## src/rtl/mem_port_arbiter.sv

```systemverilog
// Arbitrates a single fixed-latency memory between the fetch and data ports.
// Define ARB_RR_EN for a round-robin tie-break; the default build uses fixed data-over-fetch priority.
module mem_port_arbiter #(
  parameter int ADDR_WIDTH  = 32,
  parameter int DATA_WIDTH  = 32,
  parameter int MEM_LATENCY = 2
) (
  input  logic                  clk,
  input  logic                  rst_n,
  input  logic                  i_req,
  input  logic [ADDR_WIDTH-1:0] i_addr,
  output logic                  i_rvalid,
  output logic [DATA_WIDTH-1:0] i_rdata,
  output logic                  i_stall,
  input  logic                  d_req,
  input  logic                  d_we,
  input  logic [ADDR_WIDTH-1:0] d_addr,
  input  logic [DATA_WIDTH-1:0] d_wdata,
  output logic                  d_rvalid,
  output logic [DATA_WIDTH-1:0] d_rdata,
  output logic                  d_stall,
  output logic                  mem_en,
  output logic                  mem_we,
  output logic [ADDR_WIDTH-1:0] mem_addr,
  output logic [DATA_WIDTH-1:0] mem_wdata,
  input  logic [DATA_WIDTH-1:0] mem_rdata
);
  typedef enum logic [1:0] {IDLE, BUSY, RESP} state_t;

  state_t     state, state_nxt;
  logic [3:0] cnt, cnt_nxt;
  logic       owner, owner_nxt;   // 1 = data port owns the access
  logic       we, we_nxt;
  logic       any_req, gnt_d;

  assign any_req = i_req | d_req;

`ifdef ARB_RR_EN
  logic last_gnt;                 // 1 = data won the last grant
  always_ff @(posedge clk or negedge rst_n)
    if (!rst_n)                       last_gnt <= 1'b1;
    else if (state == IDLE && any_req) last_gnt <= gnt_d;
  assign gnt_d = d_req & (~i_req | ~last_gnt);
`else
  assign gnt_d = d_req;
`endif

  always_comb begin
    state_nxt = state;
    cnt_nxt   = cnt;
    owner_nxt = owner;
    we_nxt    = we;
    mem_en    = 1'b0;
    mem_we    = 1'b0;
    mem_addr  = '0;
    mem_wdata = '0;
    case (state)
      IDLE: begin
        // Grant strobe is gated by reset so every output is quiet while held in reset.
        if (any_req && rst_n) begin
          mem_en    = 1'b1;
          mem_we    = gnt_d & d_we;
          mem_addr  = gnt_d ? d_addr : i_addr;
          mem_wdata = gnt_d ? d_wdata : '0;
          owner_nxt = gnt_d;
          we_nxt    = gnt_d & d_we;
          cnt_nxt   = 4'(MEM_LATENCY - 1);
          state_nxt = BUSY;
        end
      end
      BUSY: begin
        if (cnt == 4'd0) state_nxt = RESP;
        else             cnt_nxt   = cnt - 4'd1;
      end
      RESP:    state_nxt = IDLE;
      default: state_nxt = IDLE;
    endcase
  end

  always_ff @(posedge clk or negedge rst_n) begin
    if (!rst_n) begin
      state <= IDLE;
      cnt   <= '0;
      owner <= 1'b0;
      we    <= 1'b0;
    end else begin
      state <= state_nxt;
      cnt   <= cnt_nxt;
      owner <= owner_nxt;
      we    <= we_nxt;
    end
  end

  always_ff @(posedge clk or negedge rst_n) begin
    if (!rst_n) begin
      i_rdata <= '0;
      d_rdata <= '0;
    end else if (state == BUSY && cnt == 4'd0 && !we) begin
      if (owner) d_rdata <= mem_rdata;
      else       i_rdata <= mem_rdata;
    end
  end

  assign i_rvalid = (state == RESP) & ~owner;
  assign d_rvalid = (state == RESP) &  owner;
  assign i_stall  = rst_n & i_req & ~i_rvalid;
  assign d_stall  = rst_n & d_req & ~d_rvalid;
endmodule
```

## config.mk

```make
export PLATFORM = asap7
export DESIGN_NAME = mem_port_arbiter
export DESIGN_NICKNAME = d
export VERILOG_FILES = /design/src/rtl/mem_port_arbiter.sv
export SDC_FILE = /design/constraint.sdc
export NUM_CORES = 1
export LEC_CHECK = 0
export BUFFER_PORTS_ARGS = -buffer_cell BUFx2_ASAP7_75t_R
export CAP_MARGIN = 20
export CORE_ASPECT_RATIO = 1.75
export CORE_MARGIN = 1.2
export CORE_UTILIZATION = 35
export CORNER = BC
export CTS_CLUSTER_SIZE = 40
export DETAILED_ROUTE_END_ITERATION = 12
export GPL_ROUTABILITY_DRIVEN = 0
export PLACE_DENSITY = 0.63
export SYNTH_ARGS = -nofsm -noshare
export SYNTH_HDL_FRONTEND = slang
export SYNTH_SLANG_ARGS = --single-unit
```

## constraint.sdc

```tcl
# times in ps, capacitances in fF
create_clock -name clk -period 260 [get_ports clk]
set_input_delay 26 -clock clk [delete_from_list [all_inputs] [get_ports clk]]
set_output_delay 26 -clock clk [all_outputs]
set_load 2 [all_outputs]
```

* Word level (Yosys, flattened, before mapping)
Cells that the tools add are included.
Storage, ports and cells: register bits after elaboration 72, bits of input ports 133, output and inout bits 134
Cells by class: add/subtract/negate cells 1, eq/ne operators 5, multiplexer cells 16, bitwise logic cells 11, reduce and logical (&&, ||, !) cells 12
Operators by type and width (count):
- 2-to-1 mux 32 bit | 6
- 2-to-1 mux 4 bit | 2
- case mux 4 bit (2 select lines) | 1
- AND reduction 2 bit | 4
- AND 1 bit | 7
- != test 2 bit (second input constant) | 3
- zero test 4 bit | 1
- 2-to-1 mux 1 bit | 4
- 2-to-1 mux 2 bit | 2
- case mux 2 bit (2 select lines) | 1
- subtractor 4 x 1 -> 4 bit (second input constant) | 1
- logical AND 1 bit | 3
- NOT 1 bit | 3
- AND reduction 3 bit | 1
- == test 2 x 1 -> 1 bit (second input constant) | 1
- == test 2 bit (second input constant) | 1
- zero test 2 bit | 1
- nonzero test 2 bit | 1
- zero test 1 bit | 1
- OR 1 bit | 1

* Longest topological paths before layout
Gate-level depths: netlist (run 1).
word-level depth 4, depth in mapped cells 7, depth with buffers taken out 4

* Worst setup path before layout (run 1)
Ideal clock, no wire load.
path kind register to output, start point register state[1], end point output port mem_addr[22], arrival 170.6 ps, data required time 234.0 ps, slack 63.4 ps, cell stages (with the launch flop) 7, cells stage by stage DFFASRHQNx1 > AND3x1 > BUFx3 > OA21x2 > BUFx3 > BUFx2 > AND2x2
On the way: cells in the longest elaborated chain, start to end 2
RTL lines:
- start, declared | RTL line 30 | state_t state, state_nxt;
- start signal, assigned | RTL line 87 | state <= state_nxt;
- zero test 2 bit | RTL line 57 | case (state)
- 2-to-1 mux 32 bit | RTL line 57
- end, declared | RTL line 24 | output logic [ADDR_WIDTH-1:0] mem_addr,
Every way passes these cells.

* Worst setup path after layout (run 1)
start point register state[1], end point output port mem_wdata[28]
On the way: cells in the longest elaborated chain, start to end 2
RTL lines:
- zero test 2 bit | RTL line 57
- 2-to-1 mux 32 bit | RTL line 57
- end, declared | RTL line 25 | output logic [DATA_WIDTH-1:0] mem_wdata,
Every way passes these cells.

==> results of run 1 <==
==> sequential cells by signal, indices dropped and copies added, names as in the netlist <==
signal and flops:
cnt 4, i_rdata 32, d_rdata 32, state 2, we 1, owner 1
==> tightest hold or removal path: stages <==
cell	delay, ps
BUFx2_ASAP7_75t_R	11
BUFx2_ASAP7_75t_R	14
BUFx6f_ASAP7_75t_R	27
==> layer usage <==
metal / vias up / global-route usage [%] / wire [um]
M4: 104 / 6.18 / 267
M5: 0 / 3.83 / 107
M2: 2747 / 15.7 / 557
M3: 393 / 17.7 / 845
M1: 2113 / - / -
M7: - / 0 / 0
M6: 0 / 0 / 0
==> how the worst min path moves through the flow <==
stage	end	slack [ps]	cells past startpoint
after floorplan	cnt[0]$_DFFE_PN0P_	9	0
after global placement	i_rdata[28]$_DFFE_PN0P_	42	2
after detailed placement	i_rdata[28]$_DFFE_PN0P_	43	2
after CTS	we$_DFFE_PN0P_	2	3
after global routing	we$_DFFE_PN0P_	1	3
final	d_rdata[22]$_DFFE_PN0P_	4	3
==> metrics by stage <==
step	utilization, %	std cells	hold WS [ps]	total power (uW)	cell area [um^2]
floorplan	-	540	9.10	1820	63.2
global placement	50.3	908	42.2	2170	84.0
detailed placement	50.3	908	42.6	2180	84.0
CTS	52.7	957	1.79	2480	88.1
global route	52.8	959	0.953	2560	88.3
finish	52.8	959	3.57	2460	88.3
==> cell type report <==
cell class	count	area share [%]
tie	72	3.57
tap	126	4.16
clock inverter	2	0.165
multi-input combinational	294	30.2
inverter	71	3.52
timing repair buffer	308	25.8
sequential	72	30.9
clock buffer	14	1.75
==> power breakdown <==
group          switching, uW  internal [uW]
combinational            627            722
clock                    142            144
sequential               124            699
total                    893           1560
==> synth_stat cells (all sizes together) <==
cell,instances,area [um^2]
AND2,67,5.86
AND3,38,3.32
AND4,1,0.102
AND5,2,0.408
AO21,68,5.95
BUF,32,3.11
DFFASRHQN,72,27.3
INV,71,3.11
NAND2,6,0.525
NAND3,1,0.160
NOR2,36,3.15
OA21,35,3.57
OAI22,1,0.146
OR2,33,2.89
OR3,3,0.262
OR4,2,0.204
TIEHI,1,0.0437
==> kinds of logic after synthesis <==
family	share of synthesized area, %
AOI/OAI and AO/OA	16.1
buffers and inverters	10.3
DFF	45.4
other	0.0728
and+or+nand+nor	28.1
==> repair_timing <==
| item | CTS | global route |
|---|---|---|
| setup buffers | 0 | 0 |
| hold buffers | 33 | 1 |
| endpoints found under the setup margin | 0 | 21 |
| endpoints found under the hold margin | 65 | 16 |
==> results by group, run 1 <==
Outcome
  • Status: finished, final reports clean

Critical path
  • Kind of start point of the critical path: flop
  • Arr. time, crit path: 220 ps
  • Crit path launch: state[1]$_DFFE_PN0P_
  • WP buf/inv: 2
  • Required time reported for the critical path endpoint: 234 ps
  • Launch instance of the worst register-to-register path: cnt[0]$_DFFE_PN0P_
  • Cell chain of the critical path: AND3x1, BUFx3, AND3x1, BUFx2
  • Endpoint kind of the worst setup timing path: primary output
  • Number of cells on the worst reg-to-reg path: 5
  • Max stage delay on crit path: 59 ps
  • Most Frequent Cell on Critical Path: AND3x1_ASAP7_75t_R
  • Setup slack on the worst flop-to-flop path: 46 ps
  • Crit Reg-Reg Endpoint: i_rdata[17]$_DFFE_PN0P_
  • Category of the most critical setup path: reg -> out
  • Maximum fanout along the worst path: 35
  • Highest-delay cell along the critical path: DFFASRHQNx1_ASAP7_75t_R
  • Worst path top cell family by delay: flip-flops
  • Crit. path cell count: 4
  • Critical path destination: mem_wdata[28]

Job
  • Number of violations of the max-capacitance limit: 0

Floorplanning
  • Chip Height: 19.7 um
  • Site row count: 63
  • Number of top-level pins: 267
  • Area of the core region: 167 um^2
  • Area of the die: 243 um^2
  • Initial Util: 35.9%
  • Die Wd: 12.3 um

Cells and area
  • Share of final-layout standard cells stronger than drive strength 1: 55.3%
  • Synth-to-layout area growth: 46.9%
  • Footprint of the multi-input gates: 26.7 um^2
  • Number of filler cells placed in the layout: 945
  • Commonest cells after routing, fill and taps aside: 303 x BUFx2_ASAP7_75t_R, 72 x DFFASRHQNx1_ASAP7_75t_R, 72 x TIEHIx1_ASAP7_75t_R
  • NumNets Final: 961
  • Most common cell after layout, fill and taps aside: BUFx2_ASAP7_75t_R
  • Antenna diodes: 0
  • Flip-flop and latch area: 27.3 um^2

Timing
  • Transition time of the tightest slew-check pin: 122 ps
  • Final Hold Viols: 0
  • Worst slew margin relative to its limit: 61.9%
  • Post-layout minimum cycle time: 246 ps
  • Aggregate negative setup slack: 0 ps
  • Final setup slack of the worst path: 13.9 ps
  • Final-report setup violation count: 0
  • Worst-case clock skew: 3.31 ps
  • Fmax: 4.06 GHz
  • Setup repair after global routing missed its margin: no
  • Final max-slew violation count: 0
  • Post-route clock period utilization: 94.7%

Synthesis
  • Cells after Synth: 469
  • Yosys Warn Count: 1
  • Netlist area before placement: 60.1 um^2
  • Post-synth cell types: 21
  • Register area share after synthesis: 45.4%
  • Synthesis-stage register bit count: 72
  • Synth Area per Inst: 0.128 um^2

Power and ir drop
  • Leak: 0.0468 uW
  • Pwr/cell area: 27800 nW/um^2
  • Highest ir drop seen on vdd: 8.70 mV

CTS
  • CTS H-Tree Depth: 3
  • PostCTS Resize Cnt: 0
  • TritonCTS buffer count: 9
  • Cell chosen for the clock root: BUFx4_ASAP7_75t_R
  • Clock tree buffer depth: 2
  • CTS clock-pin slew for the worst setup and hold paths: 17 ps
  • Later-pin clock latency in the skew report: 46 ps
  • Clock sink count: 72
  • TritonCTS clock tree: done

GRT
  • Largest net degree at the start of global routing: 75
  • Overall global routing resource usage: 8.82%
  • First-pass GRT wire length: 2.74 mm
  • Overflow left after global routing: 0
  • Via count of the first global-routing pass: 5484

Placed design
  • HPWL reported at the end of detailed placement: 1.43 mm
  • Port-buffer cells: 266
  • Setup slack after placement: 54.3 ps

Drt
  • Via count: 5357
  • Average detailed-routed wire length per instance: 1.85 um
  • Number of design-rule violations left by the first detailed-router iteration: 114
  • Length of the first detailed-routing pass in iterations: 4
  • Via-per-instance ratio: 5.59
  • Overall routed net length: 1.78 mm
  • Drc violations: 0
  • Remaining antenna violation count after routing: 0

Worst hold path
  • Worst min-delay path category: in -> async
(Power assumes the default switching activity.)
==> run 2, diff against run 1 <==
- CORE_ASPECT_RATIO: 1.75 -> not set
==> run 2 against run 1 <==
Against the previous run: the flow now finishes with violations (hold timing); sequential share of layout area up 0.34 points; clock power about the same; worst hold slack worse by 11 ps; count of clock-buffer cells in the layout down 3; setup slack worse by 2.7 ps; global-route usage down 0.33 points; critical path depth unchanged; utilization up 0.066 points; non-clock buffer count unchanged; final cell count down 3.4%; critical path type unchanged.
==> results by group, run 2 (same netlist as run 1, synthesis figures left out) <==
Drt
  • Remaining antenna violation count after routing: 0
  • Via-per-instance ratio: 5.83
  • Average detailed-routed wire length per instance: 1.86 um
  • Via count: 5395
  • Drc violations: 0
  • Length of the first detailed-routing pass in iterations: 3
  • Number of design-rule violations left by the first detailed-router iteration: 116
  • Overall routed net length: 1.72 mm

Cells and area
  • Layout Utilization: 52.9%
  • Synth-to-layout area growth: 45.3%
  • Number of filler cells placed in the layout: 960
  • NumNets Final: 961
  • Footprint of the multi-input gates: 26.7 um^2
  • Commonest cells after routing, fill and taps aside: 300 x BUFx2_ASAP7_75t_R, 72 x DFFASRHQNx1_ASAP7_75t_R, 72 x TIEHIx1_ASAP7_75t_R
  • Antenna diodes: 0
  • Largest registers: d_rdata: 32 flops, i_rdata: 32 flops, cnt: 4 flops
  • Flip-flop and latch area: 27.3 um^2
  • Share of final-layout standard cells stronger than drive strength 1: 55.3%
  • Most common cell after layout, fill and taps aside: BUFx2_ASAP7_75t_R

Power and ir drop
  • Total design power: 2460 uW
  • Leak: 0.0468 uW
  • Pwr/cell area: 28200 nW/um^2
  • Highest ir drop seen on vdd: 6.76 mV

CTS
  • Cell chosen for the clock root: BUFx4_ASAP7_75t_R
  • TritonCTS buffer count: 9
  • CTS clock-pin slew for the worst setup and hold paths: 18 ps
  • Later-pin clock latency in the skew report: 47 ps
  • CTS H-Tree Depth: 3
  • PostCTS Resize Cnt: 0
  • Clock sink count: 72
  • Setup bufs post-CTS: 0
  • TritonCTS clock tree: done
  • Clock tree buffer depth: 2

GRT
  • Via count of the first global-routing pass: 5406
  • Largest net degree at the start of global routing: 75
  • Overflow left after global routing: 0
  • First-pass GRT wire length: 2.67 mm
  • Overall global routing resource usage: 8.50%

Timing
  • Final setup slack of the worst path: 11.2 ps
  • Post-route clock period utilization: 95.7%
  • Worst slew margin relative to its limit: 54.6%
  • Setup repair after global routing missed its margin: no
  • Aggregate negative setup slack: 0 ps
  • Final-report setup violation count: 0
  • Final max-slew violation count: 0
  • Worst-case clock skew: 2.93 ps
  • Fmax: 4.02 GHz
  • Post-layout minimum cycle time: 249 ps
  • Final Hold Viols: 9
  • Final hold slack: -7.21 ps
  • Transition time of the tightest slew-check pin: 145 ps

Outcome
  • Status: complete, but fails checks
  • Violations in the final reports: hold timing

Critical path
  • Maximum fanout along the worst path: 35
  • Kind of start point of the critical path: flop
  • Crit Reg-Reg Endpoint: d_rdata[9]$_DFFE_PN0P_
  • Arr. time, crit path: 223 ps
  • Cell chain of the critical path: AND3x1, BUFx3, AND3x1, BUFx2
  • Most Frequent Cell on Critical Path: AND3x1_ASAP7_75t_R
  • Max stage delay on crit path: 60 ps
  • Number of cells on the worst reg-to-reg path: 5
  • Required time reported for the critical path endpoint: 234 ps
  • Highest-delay cell along the critical path: DFFASRHQNx1_ASAP7_75t_R
  • Category of the most critical setup path: reg -> out
  • Launch instance of the worst register-to-register path: cnt[0]$_DFFE_PN0P_
  • Endpoint kind of the worst setup timing path: primary output
  • Setup slack on the worst flop-to-flop path: 45 ps

Placed design
  • Port-buffer cells: 266
  • HPWL reported at the end of detailed placement: 1.34 mm
  • Setup slack after placement: 50.6 ps

Worst hold path
  • Worst min-delay path category: in -> async

Floorplanning
  • Die Wd: 15.5 um
  • Initial Util: 36.4%
  • Chip Height: 15.5 um
  • Area of the core region: 165 um^2
  • Number of top-level pins: 267
  • Area of the die: 240 um^2
  • Site row count: 47

Job
  • Number of violations of the max-capacitance limit: 0
-- run 2: changes by cell type in the layout (fill, tap and decap cells not counted) --
cell,before,now
BUFx2_ASAP7_75t_R,303,300
INVx4_ASAP7_75t_R,0,1
INVx5_ASAP7_75t_R,0,1
-- run 2: through the flow --
stage / std cells / instance area, um^2
floorplan: 540 / 63.2
global placement: 876 / 83.1
detailed placement: 876 / 83.1
CTS: 924 / 87.2
global route: 926 / 87.3
finish: 926 / 87.3
-- run 2: power breakdown --
part	internal [uW]	leakage, uW	switching (uW)
registers	699	0.00833	124
clock network	135	0.00131	153
logic	721	0.0371	629
total	1560	0.0468	905
-- run 2: what timing repair did --
item,in CTS,in global routing
hold buffers,33,1
hold endpoints to repair,65,1
endpoints found under the setup margin,0,32
-- run 2: how the worst max path moves through the flow --
stage                        endpoint  depth (start not counted)                  from
2_1_floorplan            mem_addr[22]                          6  state[1]$_DFFE_PN0P_
3_3_place_gp   d_rdata[5]$_DFFE_PN0P_                          5    cnt[0]$_DFFE_PN0P_
3_5_place_dp   d_rdata[5]$_DFFE_PN0P_                          5    cnt[0]$_DFFE_PN0P_
4_1_cts                   mem_addr[2]                          4  state[1]$_DFFE_PN0P_
5_1_grt                 mem_wdata[29]                          4  state[1]$_DFFE_PN0P_
6_report                mem_wdata[25]                          4  state[1]$_DFFE_PN0P_
-- run 2: area by class of cell --
cell class	instances	share of cell area [%]
tie cells	72	3.61
multi-input cells	294	30.5
flip-flops and latches	72	31.2
clock buffers	11	1.52
well taps	94	3.14
clock inverters	4	0.384
repair buffers	308	26.0
inverters	71	3.56
-- run 2: critical path: cells and delay by family, from the launching register on --
family                 cells  cell delay [ps]
DFF                        1               60
and+or+nand+nor            2               55
buffers and inverters      2               51
-- run 2: metal layers --
layer,vias up,part of all wire (%),routed length (um),GRT usage [%]
M1,2112,-,-,-
M2,2714,35,607,16.6
M3,447,42,719,15.0
M4,122,17,285,7.00
M5,0,6.2,106,3.58
M6,0,0,0,0
M7,-,0,0,0
